--- config.mk ---
export PLATFORM = asap7
export DESIGN_NAME = msk_hpc3_rnd_src
export DESIGN_NICKNAME = d
export VERILOG_FILES = /design/src/rtl/msk_hpc3_rnd_src.sv
export SDC_FILE = /design/constraint.sdc
export NUM_CORES = 1
export LEC_CHECK = 0
export BUFFER_PORTS_ARGS = -buffer_cell BUFx2_ASAP7_75t_R
export CAP_MARGIN = 5
export CORE_MARGIN = 0.75
export CORE_UTILIZATION = 45
export CORNER = BC
export DETAILED_ROUTE_END_ITERATION = 8
export PLACE_DENSITY_LB_ADDON = 0.2
export SETUP_SLACK_MARGIN = 30.0
export SLEW_MARGIN = 20
export SYNTH_ARGS = -nofsm -noshare
export SYNTH_HDL_FRONTEND = slang
export SYNTH_SLANG_ARGS = --single-unit
--- constraint.sdc ---
# times in ps, capacitances in fF
create_clock -name clk -period 255 [get_ports clk]
set_clock_uncertainty 10 [all_clocks]
set_input_delay 12.75 -clock clk [delete_from_list [all_inputs] [get_ports clk]]
set_output_delay 12.75 -clock clk [all_outputs]
set_load 10 [all_outputs]
--- src/rtl/msk_hpc3_rnd_src.sv ---
// msk_hpc3_rnd_src
// Supplies the fresh randomness for one HPC3 G(4) masked multiplication.
// NL 32-bit xorshift32 lanes are seeded one word at a time. The lanes are
// stepped once (warm-up) and are then offered as a valid/ready stream.
//
// Ports
//   clk         rising-edge clock
//   rst         asynchronous active-high reset
//   seed_data   seed word for the lane selected by the internal index
//   seed_valid  seed_data is offered
//   seed_ready  block accepts a seed word (EMPTY / SEEDING)
//   reseed      single-cycle request to restart seeding
//   rnd         RW bits of randomness, lane 0 in the LSBs
//   rnd_valid   rnd holds a word that has not been consumed
//   rnd_ready   consumer takes rnd this cycle
//   words       saturating count of delivered words

`ifndef DEFAULTSHARES
`define DEFAULTSHARES 2
`endif

module msk_hpc3_rnd_src #(
    parameter int d = `DEFAULTSHARES,
    localparam int RW = 2 * d * (d - 1),
    localparam int NL = (RW + 31) / 32
) (
    input  logic          clk,
    input  logic          rst,
    input  logic [31:0]   seed_data,
    input  logic          seed_valid,
    output logic          seed_ready,
    input  logic          reseed,
    output logic [RW-1:0] rnd,
    output logic          rnd_valid,
    input  logic          rnd_ready,
    output logic [15:0]   words
);

    localparam int IW = (NL > 1) ? $clog2(NL) : 1;

    typedef enum logic [1:0] {
        EMPTY   = 2'd0,
        SEEDING = 2'd1,
        WARM    = 2'd2,
        RUN     = 2'd3
    } state_t;

    state_t             state_r;
    state_t             next_s;
    logic [IW-1:0]      idx_r;
    logic [IW-1:0]      idx_next_s;
    logic [NL*32-1:0]   lanes_r;
    logic [NL*32-1:0]   lanes_next_s;
    logic [15:0]        words_r;
    logic               seed_ready_r;
    logic               rnd_valid_r;
    logic               reseed_s;
    logic               beat_s;
    logic               hs_s;
    logic               step_s;

    // One xorshift32 step of a single lane.
    function automatic logic [31:0] xorshift32(input logic [31:0] x_in);
        logic [31:0] x;
        x = x_in;
        x = x ^ (x << 13);
        x = x ^ (x >> 17);
        x = x ^ (x << 5);
        return x;
    endfunction

    // Handshake qualification; reseed outranks a coincident seed beat and is void in EMPTY.
    always_comb begin
        reseed_s = reseed & (state_r != EMPTY);
        beat_s   = seed_valid & seed_ready_r & ~reseed_s;
        hs_s     = rnd_valid_r & rnd_ready;
        step_s   = ((state_r == WARM) & ~reseed_s) | hs_s;
    end

    // Next-state and lane-index logic.
    always_comb begin
        next_s     = state_r;
        idx_next_s = idx_r;
        case (state_r)
            EMPTY: begin
                if (beat_s) begin
                    next_s = (NL == 1) ? WARM : SEEDING;
                end else begin
                    next_s = EMPTY;
                end
            end
            SEEDING: begin
                if (reseed_s) begin
                    next_s = SEEDING;
                end else if (beat_s && (idx_r == IW'(NL - 1))) begin
                    next_s = WARM;
                end else begin
                    next_s = SEEDING;
                end
            end
            WARM: begin
                if (reseed_s) begin
                    next_s = SEEDING;
                end else begin
                    next_s = RUN;
                end
            end
            RUN: begin
                if (reseed_s) begin
                    next_s = SEEDING;
                end else begin
                    next_s = RUN;
                end
            end
            default: begin
                next_s = EMPTY;
            end
        endcase
        // The last beat wraps the index so WARM/RUN always see idx = 0.
        if (reseed_s) begin
            idx_next_s = {IW{1'b0}};
        end else if (beat_s) begin
            if (idx_r == IW'(NL - 1)) begin
                idx_next_s = {IW{1'b0}};
            end else begin
                idx_next_s = idx_r + IW'(1);
            end
        end else begin
            idx_next_s = idx_r;
        end
    end

    // Next lane contents: load the indexed lane on a beat, step all lanes on warm-up/handshake.
    always_comb begin
        lanes_next_s = lanes_r;
        for (int i = 0; i < NL; i++) begin
            if (beat_s && (idx_r == IW'(i))) begin
                lanes_next_s[i*32 +: 32] = (seed_data == 32'h0000_0000) ? 32'h0000_0001 : seed_data;
            end else if (step_s) begin
                lanes_next_s[i*32 +: 32] = xorshift32(lanes_r[i*32 +: 32]);
            end else begin
                lanes_next_s[i*32 +: 32] = lanes_r[i*32 +: 32];
            end
        end
    end

    // State, index, lanes, counter and registered handshake flags.
    always_ff @(posedge clk or posedge rst) begin
        if (rst) begin
            state_r      <= EMPTY;
            idx_r        <= {IW{1'b0}};
            lanes_r      <= {(NL*32){1'b0}};
            words_r      <= 16'h0000;
            seed_ready_r <= 1'b1;
            rnd_valid_r  <= 1'b0;
        end else begin
            state_r      <= next_s;
            idx_r        <= idx_next_s;
            lanes_r      <= lanes_next_s;
            seed_ready_r <= (next_s == EMPTY) || (next_s == SEEDING);
            rnd_valid_r  <= (next_s == RUN);
            if (hs_s && (words_r != 16'hFFFF)) begin
                words_r <= words_r + 16'h0001;
            end else begin
                words_r <= words_r;
            end
        end
    end

    assign rnd        = lanes_r[RW-1:0];
    assign rnd_valid  = rnd_valid_r;
    assign seed_ready = seed_ready_r;
    assign words      = words_r;

endmodule
--- asap7_excerpts/config.mk ---
# From asap7/config.mk (excerpt)
# The design's config.mk overrides what is set with ?=.
export DONT_USE_CELLS          = *x1p*_ASAP7* *xp*_ASAP7*
export DONT_USE_CELLS          += SDF* ICG*
export IO_PLACER_H             ?= M4
export IO_PLACER_V             ?= M5
export PLACE_DENSITY ?= 0.60
export MIN_ROUTING_LAYER       ?= M2
export MIN_CLK_ROUTING_LAYER   ?= M4
export MAX_ROUTING_LAYER       ?= M7
--- asap7_excerpts/tech.lef ---
# From asap7/lef/asap7_tech_1x_201209.lef (excerpt)
LAYER M2
  TYPE ROUTING ;
  DIRECTION HORIZONTAL ;
  WIDTH 0.018 ;
  PITCH 0.045 0.036 ;
END M2
LAYER M3
  TYPE ROUTING ;
  DIRECTION VERTICAL ;
  PITCH 0.036 ;
  WIDTH 0.018 ;
END M3
LAYER M4
  TYPE ROUTING ;
  DIRECTION HORIZONTAL ;
  PITCH 0.048 ;
  WIDTH 0.024 ;
END M4
LAYER M5
  TYPE ROUTING ;
  DIRECTION VERTICAL ;
  PITCH 0.048 ;
  WIDTH 0.024 ;
END M5
LAYER M6
  TYPE ROUTING ;
  DIRECTION HORIZONTAL ;
  PITCH 0.064 ;
  WIDTH 0.032 ;
END M6
LAYER M7
  TYPE ROUTING ;
  DIRECTION VERTICAL ;
  PITCH 0.064 ;
  WIDTH 0.032 ;
  TYPE ROUTING ;
  DIRECTION VERTICAL ;
END M7
# From asap7/lef/asap7sc7p5t_28_R_1x_220121a.lef (excerpt)
SITE asap7sc7p5t
  CLASS CORE ;
  SIZE 0.054 BY 0.270 ;
END asap7sc7p5t
--- asap7_excerpts/setRC.tcl ---
# From asap7/setRC.tcl (excerpt)
# kohm/um and fF/um, for estimates until the routed wires are extracted.
set_layer_rc -layer M2 -resistance 4.62311E-02 -capacitance 1.84542E-01
set_layer_rc -layer M3 -resistance 3.63251E-02 -capacitance 1.53955E-01
set_layer_rc -layer M4 -resistance 2.03083E-02 -capacitance 1.89434E-01
set_layer_rc -layer M5 -resistance 1.93005E-02 -capacitance 1.71593E-01
set_layer_rc -layer M6 -resistance 1.18619E-02 -capacitance 1.76146E-01
set_layer_rc -layer M7 -resistance 1.25311E-02 -capacitance 1.47030E-01
set_wire_rc -signal -resistance 3.23151E-02 -capacitance 1.73323E-01
set_wire_rc -clock -resistance 5.13971E-02 -capacitance 1.44549E-01
--- asap7_excerpts/cells.lib ---
/* An excerpt, not the whole library; the values are those that the flow read. It holds, for a
   selection of cell families, the type with the most instances after synthesis of the first run. It
   also covers part of the worst setup path after synthesis of the first run. Delay tables are given
   for some arcs of that path. The other tables are samples, cut to their first index points. All
   files have the units and conditions of the first. Everything else is left out. */
/* asap7/lib/NLDM/asap7sc7p5t_AO_RVT_FF_nldm_211120.lib.gz */
library (asap7sc7p5t_AO_RVT_FF_nldm_211120) {
  delay_model : table_lookup;
  capacitive_load_unit (1,ff);
  leakage_power_unit : "1pW";
  time_unit : "1ps";
  voltage_unit : "1V";
  input_threshold_pct_fall : 50;
  input_threshold_pct_rise : 50;
  nom_temperature : 0;
  nom_voltage : 0.77;
  output_threshold_pct_fall : 50;
  output_threshold_pct_rise : 50;
  slew_lower_threshold_pct_fall : 10;
  slew_lower_threshold_pct_rise : 10;
  slew_upper_threshold_pct_fall : 90;
  slew_upper_threshold_pct_rise : 90;
  operating_conditions (PVT_0P77V_0C) {
    process : 1;
    temperature : 0;
    voltage : 0.77;
  }
  cell (AO21x1_ASAP7_75t_R) {
    area : 0.08748;
    leakage_power () {
      value : 82.0151;
    }
    pin (Y) {
      direction : output;
      function : "(A1 * A2) + (B)";
    }
    pin (A1) {
      direction : input;
      capacitance : 0.620008;
    }
    pin (A2) {
      direction : input;
      capacitance : 0.634173;
    }
    pin (B) {
      direction : input;
      capacitance : 0.634463;
    }
  }
}
/* asap7/lib/NLDM/asap7sc7p5t_INVBUF_RVT_FF_nldm_220122.lib.gz */
library (asap7sc7p5t_INVBUF_RVT_FF_nldm_211120) {
  cell (INVx1_ASAP7_75t_R) {
    area : 0.04374;
    leakage_power () {
      value : 32.6162;
    }
    pin (Y) {
      direction : output;
      function : "!A";
    }
    pin (A) {
      direction : input;
      capacitance : 0.683716;
    }
  }
}
/* asap7/lib/NLDM/asap7sc7p5t_SIMPLE_RVT_FF_nldm_211120.lib.gz */
library (asap7sc7p5t_SIMPLE_RVT_FF_nldm_250407) {
  lu_table_template (delay_template_7x7) {
    variable_1 : input_net_transition;
    variable_2 : total_output_net_capacitance;
  }
  power_lut_template (power_template_7x7) {
    variable_1 : input_transition_time;
    variable_2 : total_output_net_capacitance;
  }
  cell (OR3x1_ASAP7_75t_R) {
    area : 0.08748;
    pin (Y) {
      direction : output;
      function : "(A) + (B) + (C)";
      timing () {
        related_pin : "C";
        timing_sense : positive_unate;
        timing_type : combinational;
        cell_fall (delay_template_7x7) {
          index_1 ("5, 10, 20, 40, 80, 160, 320");
          index_2 ("0.72, 1.44, 2.88, 5.76, 11.52, 23.04, 46.08");
          values ( \
            "19.7481, 22.3152, 26.5745, 33.9556, 47.627, 74.3527, 127.546", \
            "20.6325, 23.1986, 27.4568, 34.8433, 48.5186, 75.2448, 128.466", \
            "22.3352, 24.8895, 29.1497, 36.5426, 50.231, 76.9363, 130.167", \
            "24.8863, 27.5249, 31.9081, 39.4055, 53.1461, 79.8719, 133.097", \
            "28.8688, 31.6153, 36.1276, 43.787, 57.6517, 84.5071, 137.781", \
            "35.5537, 38.5003, 43.2339, 51.0964, 65.1403, 92.0723, 145.468", \
            "46.9844, 50.262, 55.4162, 63.687, 78.1133, 105.19, 158.615" \
          );
        }
      }
    }
    pin (A) {
      direction : input;
      capacitance : 0.653695;
    }
    pin (B) {
      direction : input;
      capacitance : 0.613187;
    }
    pin (C) {
      direction : input;
      capacitance : 0.646268;
    }
  }
  cell (OR4x1_ASAP7_75t_R) {
    area : 0.10206;
    cell_leakage_power : 68.2901;
    leakage_power () {
      value : 68.2901;
    }
    pin (Y) {
      direction : output;
      function : "(A) + (B) + (C) + (D)";
    }
    pin (A) {
      direction : input;
      capacitance : 0.65693;
    }
    pin (B) {
      direction : input;
      capacitance : 0.613645;
    }
    pin (C) {
      direction : input;
      capacitance : 0.612334;
    }
    pin (D) {
      direction : input;
      capacitance : 0.630443;
    }
  }
  cell (XNOR2x2_ASAP7_75t_R) {
    area : 0.16038;
    cell_leakage_power : 154.365;
    leakage_power () {
      value : 154.365;
    }
    pin (Y) {
      direction : output;
      function : "(A * B) + (!A * !B)";
      internal_power () {
        related_pin : "B";
        rise_power (power_template_7x7) {
          index_1 ("5, 10");
          index_2 ("1.44, 2.88, 5.76");
          values ( \
            "1.28126, 1.30148, 1.31864", \
            "1.26902, 1.28803, 1.30624" \
          );
        }
      }
    }
    pin (A) {
      direction : input;
      capacitance : 1.08224;
    }
    pin (B) {
      direction : input;
      capacitance : 1.01434;
    }
  }
}
/* asap7/lib/NLDM/asap7sc7p5t_SEQ_RVT_FF_nldm_220123.lib */
library (asap7sc7p5t_SEQ_RVT_FF_nldm_220123) {
  lu_table_template (delay_template_7x7) {
    variable_1 : input_net_transition;
    variable_2 : total_output_net_capacitance;
  }
  power_lut_template (passive_power_template_7x1) {
    variable_1 : input_transition_time;
  }
  cell (DFFASRHQNx1_ASAP7_75t_R) {
    area : 0.37908;
    leakage_power () {
      value : 190.671;
    }
    pin (QN) {
      direction : output;
      function : "IQN";
      timing () {
        related_pin : "CLK";
        timing_sense : non_unate;
        timing_type : rising_edge;
        cell_fall (delay_template_7x7) {
          index_1 ("5, 10, 20, 40, 80, 160, 320");
          index_2 ("0.72, 1.44, 2.88, 5.76, 11.52, 23.04, 46.08");
          values ( \
            "36.5224, 40.4407, 46.7566, 56.3899, 71.9257, 99.6584, 153.253", \
            "38.0546, 41.9779, 48.2945, 57.9249, 73.4601, 101.169, 154.744", \
            "40.8568, 44.7739, 51.0991, 60.73, 76.2625, 103.966, 157.508", \
            "45.0069, 48.9207, 55.2367, 64.8754, 80.4174, 108.155, 161.747", \
            "50.5199, 54.4289, 60.7485, 70.3828, 85.9414, 113.695, 167.257", \
            "57.7569, 61.6462, 67.9493, 77.5765, 93.1119, 120.851, 174.49", \
            "66.8251, 70.6945, 76.9778, 86.5942, 102.135, 129.85, 183.41" \
          );
        }
      }
    }
    pin (CLK) {
      direction : input;
      capacitance : 0.503152;
      internal_power () {
        when : "(!D * !RESETN * !SETN * !QN)";
        rise_power (passive_power_template_7x1) {
          index_1 ("5, 10, 20");
          values ( \
            "0.3345, 0.32966, 0.324972" \
          );
        }
      }
    }
    pin (D) {
      direction : input;
      capacitance : 0.623429;
    }
    pin (RESETN) {
      direction : input;
      capacitance : 0.802909;
    }
    pin (SETN) {
      direction : input;
      capacitance : 1.16446;
    }
    ff (IQN,IQNN) {
      clear : "!SETN";
      clocked_on : "CLK";
      next_state : "!D";
      preset : "!RESETN";
    }
  }
}
---- After elaboration in Yosys (flattened, before gate mapping) ----
Index checks and enable logic that the tools add are counted.
cells by class
  add/subtract/negate cells ............... 2
  multipliers ............................. 0
  divide/modulo/power cells ............... 0
  order comparisons ....................... 0
  equality and inequality tests ........... 6
  shift-type cells ........................ 0
  multiplexer cells ....................... 11
  bitwise logic cells ..................... 11
  reductions and logical operators ........ 10
operators by type and width
  kind                                                                    number
  32-bit two-way mux                                                      3
  32-bit bitwise XOR                                                      2
  32-bit logical NOT                                                      1
  32-bit by 15-bit bitwise XOR with 32-bit output                         1
  16-bit by 1-bit adder with 16-bit output (second input constant)        1
  16-bit != test (second input constant)                                  1
  2-bit two-way mux                                                       4
  2-bit equality test (second input constant)                             3
  2-bit one-hot mux with 3 select lines                                   1
  2-bit nonzero test                                                      3
  1-bit AND                                                               5
  2-bit by 1-bit equality test with 1-bit output (second input constant)  2
  2-bit logical NOT                                                       2
  1-bit two-way mux                                                       3
  1-bit logical AND                                                       2
  1-bit inverter                                                          2
  2-bit OR reduction                                                      1
  1-bit adder (second input constant)                                     1
  1-bit logical OR                                                        1
  1-bit OR                                                                1
word-level totals
  register bits after elaboration ......... 53
  bits in latches ......................... 0
  bits in writable memories ............... 0
  bits in read-only memories .............. 0
  output and inout bits ................... 22
  word-level logic and storage cells ...... 46
  memories kept ........................... 0

---- Longest topological paths before layout ----
Gate-level depths: netlist of the first run.
  word-level depth ........................ 10
  mapped depth ............................ 6

---- Least setup slack after synthesis of the first run ----
Ideal clock, no wire load.
  kind .................................... register to register
  start ................................... reg words_r[0] (netlist: words[0])
  end ..................................... reg words_r[13] (netlist: words[13])
  arrival time ............................ 218.3 ps
  path slack .............................. 11.9 ps
  cell stages (with the launch flop) ...... 6
  path buffers ............................ 0
  cell sequence ........................... DFFASRHQNx1 > OR4x1 > OR5x1 > OR5x1 > OR3x1 > XNOR2x2
between the ends
  word-level cells in the longest chain between the ends .. 2
RTL lines
  element                                                                           RTL line  source
  from (decl)                                                                       54        logic [15:0] words_r;
  from (signal assigned)                                                            163       words_r <= words_r + 16'h0001;
  from (signal assigned)                                                            165       words_r <= words_r;
  branches (longest 2 deep; another with 16-bit by 1-bit adder with 16-bit output)  --
Several ways; the timed one is not identified.
A chain may end at the register's enable or synchronous reset.

---- Worst setup path in the final report of the first run ----
  start ................................... reg words_r[12] (netlist: words[12])
  end ..................................... reg words_r[13] (netlist: words[13])
Same word-level chain as after synthesis.

---- The excerpt's cells in the synthesized netlist of the first run ----
cells by type
  cell type         number  area (µm²)
  XNOR2x2           60      9.623
  DFFASRHQNx1       52      19.712
  INVx1             35      1.531
  OR4x1             19      1.939
  AO21x1            18      1.575
  OR3x1             10      0.875
  other types (19)  133     14.726
  all cells         327     49.980

---- Slew, load and delay along the worst setup path after synthesis of the first run ----
Ideal clock, no wire load.
start of the path
  kind .................................... register to register
  clock arrival at the launching flip-flop .. 0.0 ps
arcs
  cell type    timing arc  edge in and out  input slew (ps)  fanout  output load (fF)  cell delay (ps)  arrival at the output (ps)
  DFFASRHQNx1  CLK->QN     rise->fall       0.0              6       4.68              51.2             51.2
  OR4x1        A->Y        fall->fall       35.4             2       1.17              31.1             82.3
  OR5x1        E->Y        fall->fall       12.8             5       3.83              43.9             126.2
  OR5x1        E->Y        fall->fall       27.1             5       4.38              47.4             173.5
  OR3x1        C->Y        fall->fall       30.1             1       0.92              24.3             197.9
  XNOR2x2      B->Y        fall->rise       10.0             1       0.62              20.5             218.3
at the end point
  arrival time ............................ 218.3 ps
  data required time ...................... 230.2 ps
  path slack .............................. 11.9 ps

==> reports/metrics.csv, run 1 <==
stage,metric,value,unit
status,run_status,completed,
detailed_routing,drtPass1Iterations,3,
timing,rsz0062_at_grt,no,
place,place_area,58.6,um^2
die,die_width,12.0,um
pwr,power.combinational.fraction,71.1,%
logic_synthesis,yosysWarnings,1,
pwr,cellLeakagePower,36.2,nW
logic_synthesis,syn-cell-area,50.0,um^2
worst_setup_path,reg2reg_setup_slack,35,ps
detailed_routing,drt_drc_violations_left,0,
logic_synthesis,netlist_instances,327,
timing,maxClockFrequency,4550,MHz
clocking,cts_buffers,5,
timing,setup_viol,0,
global_routing,grt_pass1_vias,3796,
pwr,worst_ir_drop_vdd,16.0,mV
global_routing,largest_net_degree_at_the_start_of_global_routing,29,
layout,area.sequential,19.7,um^2
die,placementRows,38,
pwr,p_sw_share,37.1,%
pwr,power_report.internal_total,1.64,mW
die,dieHeight,12.0,um
place,dp.final_hpwl,779,um
pwr,seq_power_share,22.6,%
detailed_routing,drtAntennaViolNets,0,
timing,final_hold_viol_count,0,
logic_synthesis,synth-seq-cells,52,
logic_synthesis,synthDominantCellAreaShare,39.4,%
place,io_buffers,58,
clocking,path_clk_slew,36,ps
clocking,clock_sink_count,52,
global_routing,groute.usage.overall,9.48,%
detailed_routing,routed-wl-m3,550,um
layout,area_delta_synth_final,31.7,%
die,die_area,145,um^2
logic_synthesis,avgSynthCellArea,0.153,um^2
layout,final_area,65.8,um^2
place,number_of_placed_instances_taps_included,507,
logic_synthesis,ys_seq_area_share,39.4,%
place,globalplace.congestion,0.568,
clocking,htree_levels,2,
timing,fin_setup_tns,0,ps
worst_setup_path,cp_max_fo,5,
timing,timing.slew.headroom,79.9,%
worst_setup_path,worst_setup_path_end_kind,flop,
clocking,clockBufferDepth,2,
die,pin_count,59,
layout,n_fill_cell,599,
logic_synthesis,ys_top_cells_by_area,"DFFASRHQNx1 (39%), XNOR2x2 (19%), XOR2x2 (4.5%)",
clocking,clock_tree.root_cell,BUFx2,
detailed_routing,wl_cell,1.80,um
layout,layout-drive-gt1-share,52.0,%
worst_setup_path,worst-endpoint-arrival,245,ps
detailed_routing,detailroute.wirelength.m4,84,um
worst_setup_path,timing_worst_setup_path_type,flop to flop,
worst_setup_path,required,280,ps
pwr,power.density_cell_area,39700,mW/mm^2
timing,tightestPinTransition,64.3,ps
pwr,netSwitchingPower,0.969,mW
worst_setup_path,worst_setup_path_start_kind,flop,
layout,finalNetCount,561,
pwr,post-layout-total-power,2.61,mW
die,core,108,um^2
timing,period_share,86.3,%
detailed_routing,vias_per_cell,6.32,
layout,num_antenna_cells,0,
flow_run,max_cap_violations,0,
hold_path,min-delay-path-class,input port to flop,
die,floorplan.initialDensity,46.3,%
clocking,tritoncts,built,
timing,post-route-min-period,220,ps
logic_synthesis,synthDistinctLibCells,25,
logic_synthesis,netlist.top_cell.by_area,DFFASRHQNx1,
timing,timing.hold.ws,2.38,ps
layout,finalNonFillerCells,601,
detailed_routing,wl,1.08,mm
clocking,insertion_delay,44,ps
timing,slew_viol_final,0,
detailed_routing,wire_length_on_m2,415,um
global_routing,grt_first_pass_wirelength,1.80,mm
layout,multi_input_comb_area,27.8,um^2
global_routing,grt.overflow.total,0,
detailed_routing,num_vias,3801,
detailed_routing,detail_route.iter0.violations,47,
pwr,clkPwrFrac,6.3,%
## registers in the layout, indices dropped and copies added (netlist names)
name and count:
lanes_r 32, words 16, state_r 2, rnd_valid 1
seed_ready 1
## path summary, 6_finish.rpt
check	endpoint	startpoint	cells past startpoint
max	words[13]	words[12]	5
min	lanes_r[10]	seed_data[10]	6
max reg2reg	words[13]	words[12]	5
min reg2reg	words[15]	words[15]	1
max in group asynchronous	lanes_r[1]	rst	7
min in group asynchronous	seed_ready	rst	6
## power by group through the flow
stage                     Clock (mW)  Sequential (mW)  Combinational [mW]
after floorplan                    0            0.593                1.64
after global placement             0            0.599                1.78
after detailed placement           0            0.602                1.79
after CTS                      0.165            0.590                1.86
after global routing           0.174            0.601                1.93
final                          0.164            0.591                1.86
## cells in the final DEF (no fill, tap or decap)
cell and n:
NOR3x1 5, AO211x2 1, OR3x1 10, BUFx6f 3
NAND2x1 11, AOI22x1 8, XNOR2x1 1, AO21x1 18
NOR3x2 1, OR4x1 19, TIEHIx1 52, OA211x2 11
DFFASRHQNx1 52, OR5x1 5, XOR2x2 14, BUFx3 10
NOR2x1 16, AO221x1 1, OA21x2 7, BUFx12 1
INVx3 1, AOI211x1 1, XNOR2x2 60, OR2x2 6
AND2x2 11, BUFx2 146, AO31x2 1, INVx1 35
AND3x1 7, OAI21x1 11
## stage by stage
stage,util [%],setup WS (ps)
3_3_place_gp,54.2,23.1
5_1_grt,60.9,30.7
4_1_cts,60.8,29.2
6_report,60.9,35.0
2_1_floorplan,-,19.2
3_5_place_dp,54.2,19.8
## per-layer routing
| layer | GRT usage (%) | vias to the layer above | part of all wire [%] |
|---|---|---|---|
| M1 | - | 1428 | - |
| M2 | 21.7 | 2124 | 38 |
| M3 | 19.7 | 202 | 51 |
| M4 | 2.04 | 47 | 7.7 |
| M5 | 2.67 | 0 | 3.1 |
| M6 | 0 | 0 | 0 |
| M7 | 0 | - | 0 |
## cell usage after synthesis, drive strengths merged
cell	count
XNOR2	61
AND2	11
AO211	1
OAI21	11
OA211	11
INV	35
NOR2	16
AO21	18
AND3	7
TIEHI	1
OR4	19
OR5	5
AO221	1
OR2	6
AOI211	1
OR3	10
OA21	7
XOR2	14
NOR3	6
BUF	14
AOI22	8
AO31	1
DFFASRHQN	52
NAND2	11
## worst max-delay path, stage by stage, from the launching register on
cell and delay (ps):
DFFASRHQNx1 58, OR4x1 30, NOR2x1 21, OR5x1 44, OR3x1 24, XNOR2x2 21
## cell families after synthesis
group                     Yosys count  share of synthesized area, %
DFF                                52                          39.4
AOI/OAI and AO/OA                  59                          13.6
other                               1                        0.0875
and+or+nand+nor                    91                          17.6
xor gates and xnor gates           75                          24.1
buffers and inverters              49                          5.11
## repair_timing
action                                  CTS  global route
hold endpoints to repair                 47             0
resized for setup                         0             1
setup buffers                             4             0
endpoints found under the setup margin    3             8
hold buffers                             82             0
pin swaps                                 3             3
## cell type report
class	count	area share (%)
Multi-Input combinational cell	225	42.3
Tie cell	52	3.46
Inverter	35	2.33
Sequential cell	52	30.0
Tap cell	76	3.37
Timing Repair Buffer	153	17.5
Clock inverter	1	0.111
Clock buffer	7	1.02
Power figures use the tool's default switching activity.
==> inputs of run 2 (changes only) <==
==> constraint.sdc (replaced) <==
# times in ps, capacitances in fF
create_clock -name clk -period 220 [get_ports clk]
set_clock_uncertainty 10 [all_clocks]
set_input_delay 11 -clock clk [delete_from_list [all_inputs] [get_ports clk]]
set_output_delay 11 -clock clk [all_outputs]
set_load 10 [all_outputs]
==> run 2 against run 1 <==
Effect of this change:
- power grew 20%
- die area did not move
- sequential power up 15%
- clock-buffer cell count fell by 2
- critical path type unchanged
==> reports/metrics.csv, run 2 (synthesis results as in run 1) <==
stage,metric,value,unit
status,run_status,completed,
detailed_routing,routed-wl-m3,613,um
detailed_routing,drtPass1Iterations,4,
clocking,cts_buffers,5,
layout,most_flops_register,lanes_r,
layout,finalNonFillerCells,639,
layout,area_delta_synth_final,40.6,%
die,dieHeight,12.0,um
die,placementRows,38,
die,pin_count,59,
worst_setup_path,worst_setup_path_start_kind,flop,
detailed_routing,detailroute.wirelength.m4,126,um
die,floorplan.initialDensity,46.3,%
pwr,power.density_cell_area,44500,mW/mm^2
worst_setup_path,slowest_delay,49,ps
worst_setup_path,reg2reg_setup_slack,2,ps
layout,utilization,65.0,%
worst_setup_path,critical_path_cell_count,5,
layout,largest_register_ff_count,32,
layout,final_area,70.3,um^2
place,dp.final_hpwl,806,um
worst_setup_path,worst-endpoint-arrival,242,ps
die,core,108,um^2
detailed_routing,drtAntennaViolNets,0,
timing,setup_viol,0,
detailed_routing,wire_length_on_m2,450,um
worst_setup_path,worst_setup_path_endpoint,words[13],
worst_setup_path,critical_path_buf_inv_count,0,
clocking,clock_tree.root_cell,BUFx2,
timing,period_share,99.3,%
flow_run,max_cap_violations,0,
worst_setup_path,r2r_end,words[13],
worst_setup_path,worstReg2RegStart,words[1],
detailed_routing,wl,1.23,mm
worst_setup_path,timing.reg2reg.worst_path_depth,5,
detailed_routing,num_vias,4027,
global_routing,largest_net_degree_at_the_start_of_global_routing,29,
worst_setup_path,crit_family,simple AND/OR/NAND/NOR gates,
worst_setup_path,worst_path_most_repeated_cell,OR5x1,
worst_setup_path,timing_worst_setup_path_type,flop to flop,
detailed_routing,detail_route.iter0.violations,44,
worst_setup_path,required,244,ps
detailed_routing,wl_cell,1.93,um
worst_setup_path,worst_setup_path_end_kind,flop,
timing,post-route-min-period,218,ps
pwr,worst_ir_drop_vdd,18.7,mV
detailed_routing,vias_per_cell,6.30,
clocking,path_clk_slew,37,ps
place,place_area,59.6,um^2
pwr,cellLeakagePower,41.2,nW
timing,timing.slew.headroom,80.0,%
clocking,clock_sink_count,52,
timing,final_hold_viol_count,0,
detailed_routing,drt_drc_violations_left,0,
clocking,htree_levels,2,
place,globalplace.congestion,0.582,
die,die_area,145,um^2
layout,num_antenna_cells,0,
worst_setup_path,timing.critical_path.cells,OR4x1 -> OR5x1 -> OR5x1 -> OR3x1 -> XNOR2x2,
timing,tightestPinTransition,64.2,ps
timing,rsz0062_at_grt,yes,
global_routing,grt.overflow.total,0,
clocking,insertion_delay,46,ps
layout,layout-drive-gt1-share,57.2,%
worst_setup_path,cp_max_fo,4,
timing,slew_viol_final,0,
global_routing,grt_first_pass_wirelength,1.94,mm
clocking,tritoncts,built,
timing,maxClockFrequency,4580,MHz
worst_setup_path,critical-path-slowest-cell,DFFASRHQNx1,
global_routing,groute.usage.overall,10.5,%
layout,layout_commonest_cell,BUFx2,
hold_path,min-delay-path-class,input port to flop,
global_routing,grt_pass1_vias,3867,
place,number_of_placed_instances_taps_included,517,
die,die_width,12.0,um
layout,highest_count_cells_in_the_layout_ignoring_fill_and_taps,"BUFx2 (152), XNOR2x2 (60), DFFASRHQNx1 (52), TIEHIx1 (52), INVx1 (34)",
clocking,clockBufferDepth,2,
layout,finalNetCount,599,
worst_setup_path,cp-startpoint,words[1],
place,io_buffers,58,
## run 2: changes by cell type in the layout (fill, tap and decap cells not counted), moves of 6 or more
cell,previous run,this run
BUFx6f,3,12
NOR2x1,16,9
BUFx2,146,152
NOR2x2,0,7
BUFx3,10,30
## run 2: power by group
| part | leakage, nW | internal [mW] | switching, mW | total, mW |
|---|---|---|---|---|
| combinational | 34.8 | 1.38 | 0.900 | 2.28 |
| clock | 0.364 | 0.0396 | 0.124 | 0.163 |
| sequential | 5.99 | 0.526 | 0.156 | 0.681 |
| total | 41.2 | 1.95 | 1.18 | 3.13 |
## run 2: through the flow
step / total power [mW] / hold WS [ps] / TNS, ps / setup WS [ps]
detailed placement: 2.80 / 17.5 / 0 / 5.83
global placement: 2.79 / 16.9 / 0 / 9.07
CTS: 3.06 / 0.257 / 0 / 3.89
global route: 3.22 / 0.332 / -8.21 / -4.87
finish: 3.13 / 1.88 / 0 / 1.61
floorplan: 2.60 / 0.715 / -34.2 / -15.7
## run 2: routing by layer
metal / GRT usage, % / up-vias / part of all wire (%)
M7: 0 / - / 0
M6: 0 / 0 / 0
M5: 2.64 / 0 / 3.3
M4: 2.20 / 57 / 10
M3: 21.5 / 266 / 50
M2: 24.6 / 2199 / 37
M1: - / 1505 / -
## run 2: worst reg2reg max path: stages (launching register included)
cell	delay (ps)
DFFASRHQNx1	49
OR4x1	31
OR5x1	31
OR5x1	43
OR3x1	25
XNOR2x2	21
## run 2: area by class of cell
| type | count | area (um^2) |
|---|---|---|
| clock inverters | 3 | 0.219 |
| well taps | 76 | 2.22 |
| tie cells | 52 | 2.27 |
| fillers | 549 | 37.8 |
| multi-input cells | 226 | 28.7 |
| inverters | 35 | 1.56 |
| clock buffers | 5 | 0.365 |
| repair buffers | 190 | 15.2 |
| flip-flops and latches | 52 | 19.7 |
## run 2: worst min-delay path by stage
stage               slack (ps)          end  depth (start not counted)           from
floorplan                  0.7    rnd_valid                          1         reseed
global placement            17  lanes_r[23]                          2  seed_data[23]
detailed placement          17  lanes_r[23]                          2  seed_data[23]
CTS                        0.3  lanes_r[31]                          5  seed_data[31]
global route               0.3  lanes_r[27]                          5  seed_data[27]
finish                       2  lanes_r[27]                          5  seed_data[27]
## run 2: repair_timing
item                                    4_1_cts  5_1_grt
gates resized for setup                      19       17
gates cloned                                  5        0
endpoints found under the setup margin       35       48
endpoints found under the hold margin        44        4
pin swaps                                    28       21
setup buffers                                13        7
hold buffers                                 85        4
==> inputs of run 3 (changes only) <==
--- a/config.mk
+++ b/config.mk
@@ -5,10 +5,11 @@
 export SDC_FILE = /design/constraint.sdc
 export NUM_CORES = 1
 export LEC_CHECK = 0
+export ABC_AREA = 1
 export BUFFER_PORTS_ARGS = -buffer_cell BUFx2_ASAP7_75t_R
 export CAP_MARGIN = 5
 export CORE_MARGIN = 0.75
-export CORE_UTILIZATION = 45
+export CORE_UTILIZATION = 27
 export CORNER = BC
 export DETAILED_ROUTE_END_ITERATION = 8
 export PLACE_DENSITY_LB_ADDON = 0.2
==> run 3 against run 2 <==
Effect of this change:
- cell count increased by 17%
- flip-flop and latch count unchanged
- global-route usage decreased by 3.8 points
- cell area increased by 12%
- critical path depth increased by 2
- routed wire length increased by 12%
- highest routed layer unchanged
- clock power increased by 35%
- critical endpoint is now lanes_r[29]
- power increased by 20%
- largest cell class unchanged
- die area increased by 77%
- synthesized area increased by 14%
- combinational power increased by 25%
- clock-buffer cell count increased by 2
- largest power group unchanged
==> reports/metrics.csv, run 3 <==
stage,metric,value,unit
logic_synthesis,netlist_instances,406,
detailed_routing,detail_route.iter0.violations,62,
timing,fin_setup_tns,0,ps
pwr,power_report.internal_total,2.20,mW
detailed_routing,detailroute.wirelength.m4,92,um
logic_synthesis,synth_common_cells,"DFFASRHQNx1 (52), NAND2x1 (50), XOR2x2 (48)",
clocking,path_clk_slew,22,ps
clocking,clockBufferDepth,2,
detailed_routing,routed-wl-m3,707,um
worst_setup_path,cp_max_fo,40,
place,io_buffers,58,
worst_setup_path,slowest_delay,48,ps
detailed_routing,drtPass1Iterations,4,
place,globalplace.congestion,0.526,
detailed_routing,vias_per_cell,5.90,
logic_synthesis,netlist.top_cell.by_area,DFFASRHQNx1,
detailed_routing,drtAntennaViolNets,0,
logic_synthesis,synth_ff_type,DFFASRHQNx1,
layout,highest_count_cells_in_the_layout_ignoring_fill_and_taps,"BUFx2 (145), DFFASRHQNx1 (52), TIEHIx1 (52)",
die,die_area,257,um^2
layout,finalNetCount,680,
die,placementRows,53,
logic_synthesis,ys_seq_area_share,34.6,%
global_routing,grt_first_pass_wirelength,2.18,mm
layout,n_fill_cell,1088,
flow_run,max_cap_violations,0,
layout,area_delta_synth_final,38.4,%
timing,tightestPinTransition,70.3,ps
global_routing,grt_pass1_vias,4330,
timing,slew_viol_final,0,
layout,utilization,38.0,%
detailed_routing,num_vias,4422,
logic_synthesis,synthDominantCellAreaShare,34.6,%
worst_setup_path,worst_setup_path_end_kind,flop,
detailed_routing,wire_length_on_m2,561,um
place,dp.final_hpwl,957,um
layout,layout-drive-gt1-share,48.6,%
worst_setup_path,worst_setup_path_start_kind,flop,
global_routing,groute.usage.overall,6.66,%
pwr,post-layout-total-power,3.75,mW
worst_setup_path,timing.reg2reg.worst_path_depth,7,
timing,post-route-min-period,189,ps
pwr,cellLeakagePower,46.6,nW
pwr,netSwitchingPower,1.55,mW
logic_synthesis,synth_async_sr_flop_share,100,%
die,pin_count,59,
detailed_routing,drt_drc_violations_left,0,
pwr,power.combinational.fraction,75.6,%
detailed_routing,wl_cell,1.85,um
logic_synthesis,syn-cell-area,56.9,um^2
pwr,seq_power_share,18.6,%
clocking,clock_tree.root_cell,BUFx4,
timing,rsz0062_at_grt,yes,
logic_synthesis,ys_top_cells_by_area,"DFFASRHQNx1 (35%), XOR2x2 (14%), AOI21x1 (8.8%)",
worst_setup_path,critical-path-slowest-cell,DFFASRHQNx1,
pwr,power.density_cell_area,47700,mW/mm^2
pwr,p_sw_share,41.4,%
die,die_width,16.0,um
logic_synthesis,top_count_cell_post_synth,DFFASRHQNx1,
logic_synthesis,avgSynthCellArea,0.140,um^2
layout,most_flops_register,lanes_r,
pwr,clkPwrFrac,5.9,%
hold_path,whs_path_depth,5,
logic_synthesis,synthDistinctLibCells,21,
timing,timing.slew.headroom,78.0,%
die,floorplan.initialDensity,27.5,%
clocking,insertion_delay,46,ps
worst_setup_path,worst_path_most_repeated_cell,AOI21x1,
clocking,htree_levels,2,
layout,num_antenna_cells,0,
pwr,worst_ir_drop_vdd,11.3,mV
timing,maxClockFrequency,5290,MHz
clocking,cts_buffers,5,
clocking,tritoncts,built,
global_routing,grt.overflow.total,0,
die,dieHeight,16.0,um
timing,final_hold_viol_count,0,
clocking,clock_sink_count,52,
timing,setup_viol,0,
logic_synthesis,synth-seq-cells,52,
timing,period_share,85.9,%
die,core,207,um^2
logic_synthesis,yosysWarnings,1,
worst_setup_path,timing.critical_path.cells,INVx3 -> NAND2x1 -> AOI21x1 -> AOI21x1 -> BUFx10 -> AND3x1 -> AOI21x1,
worst_setup_path,worst-endpoint-arrival,212,ps
layout,largest_register_ff_count,32,
worst_setup_path,timing_worst_setup_path_type,flop to flop,
worst_setup_path,required,243,ps
global_routing,largest_net_degree_at_the_start_of_global_routing,41,
hold_path,min-delay-path-class,input port to flop,
status,run_status,completed,
detailed_routing,wl,1.38,mm
layout,layout_commonest_cell,BUFx2,
run 3: final cells by class:
cell class	count	area, um^2	area share, %
timing repair buffer	200	16.4	20.9
inverter	36	1.65	2.09
clock buffer	7	0.860	1.09
tap	106	3.09	3.92
multi-input combinational	296	34.7	44.0
clock inverter	1	0.0729	0.0925
sequential	52	19.7	25.0
tie	52	2.27	2.89
run 3: kinds of logic (layout without fill, tap and decap cells):
group	after synthesis	after routing	synth area share (%)
and+or+nand+nor	141	141	22.6
AOI/OAI and AO/OA	88	88	18.3
xor gates and xnor gates	67	67	18.9
buffers and inverters	57	244	5.53
DFF	52	52	34.6
other	1	52	0.0768
run 3: layer usage:
layer / GRT usage (%) / share of wire, %
M2: 15.3 / 41
M3: 13.8 / 51
M4: 1.82 / 6.6
M5: 1.26 / 1.6
M6: 0 / 0
M7: 0 / 0
run 3: worst max-delay path, delay by kind of cell, from the launching register on:
kind / cells / cell delay, ps
buffers and inverters: 2 / 37
AO/OA/AOI/OAI: 3 / 43
flip-flops: 1 / 48
AND/OR/NAND/NOR: 2 / 29
run 3: power by group through the flow:
stage / Clock (mW) / Sequential, mW / Combinational [mW]
global route: 0.235 / 0.708 / 2.94
floorplan: 0 / 0.702 / 2.43
detailed placement: 0 / 0.712 / 2.68
finish: 0.220 / 0.697 / 2.84
global placement: 0 / 0.710 / 2.68
CTS: 0.226 / 0.698 / 2.77
run 3: path summary, 6_finish.rpt:
check	startpoint	endpoint	slack, ps
setup / recovery	seed_ready	lanes_r[29]	31
hold / removal	reseed	seed_ready	2
setup reg to reg	seed_ready	lanes_r[29]	31
hold reg to reg	words[10]	words[10]	42
max in group asynchronous	rst	seed_ready	151
min in group asynchronous	rst	words[1]	4
run 3: repair_timing:
action                     in CTS  in global routing
setup buffers                  16                 19
hold endpoints to repair       87                  0
pin swaps                       6                 15
gates cloned                    1                  0
resized for setup               7                 12
setup endpoints to repair      41                 43
hold buffers                   87                  0
run 3: metrics by stage:
stage                     std cells  cell area (um^2)  hold WS, ps  worst slack (ps)
after CTS                       731              76.3         1.60              28.1
final                           750              78.8         2.08              31.1
after detailed placement        619              67.2         10.4              11.6
after floorplan                 457              59.6        0.671              15.0
after global placement          619              67.2         10.4              13.5
after global routing            750              78.8         2.73              26.2
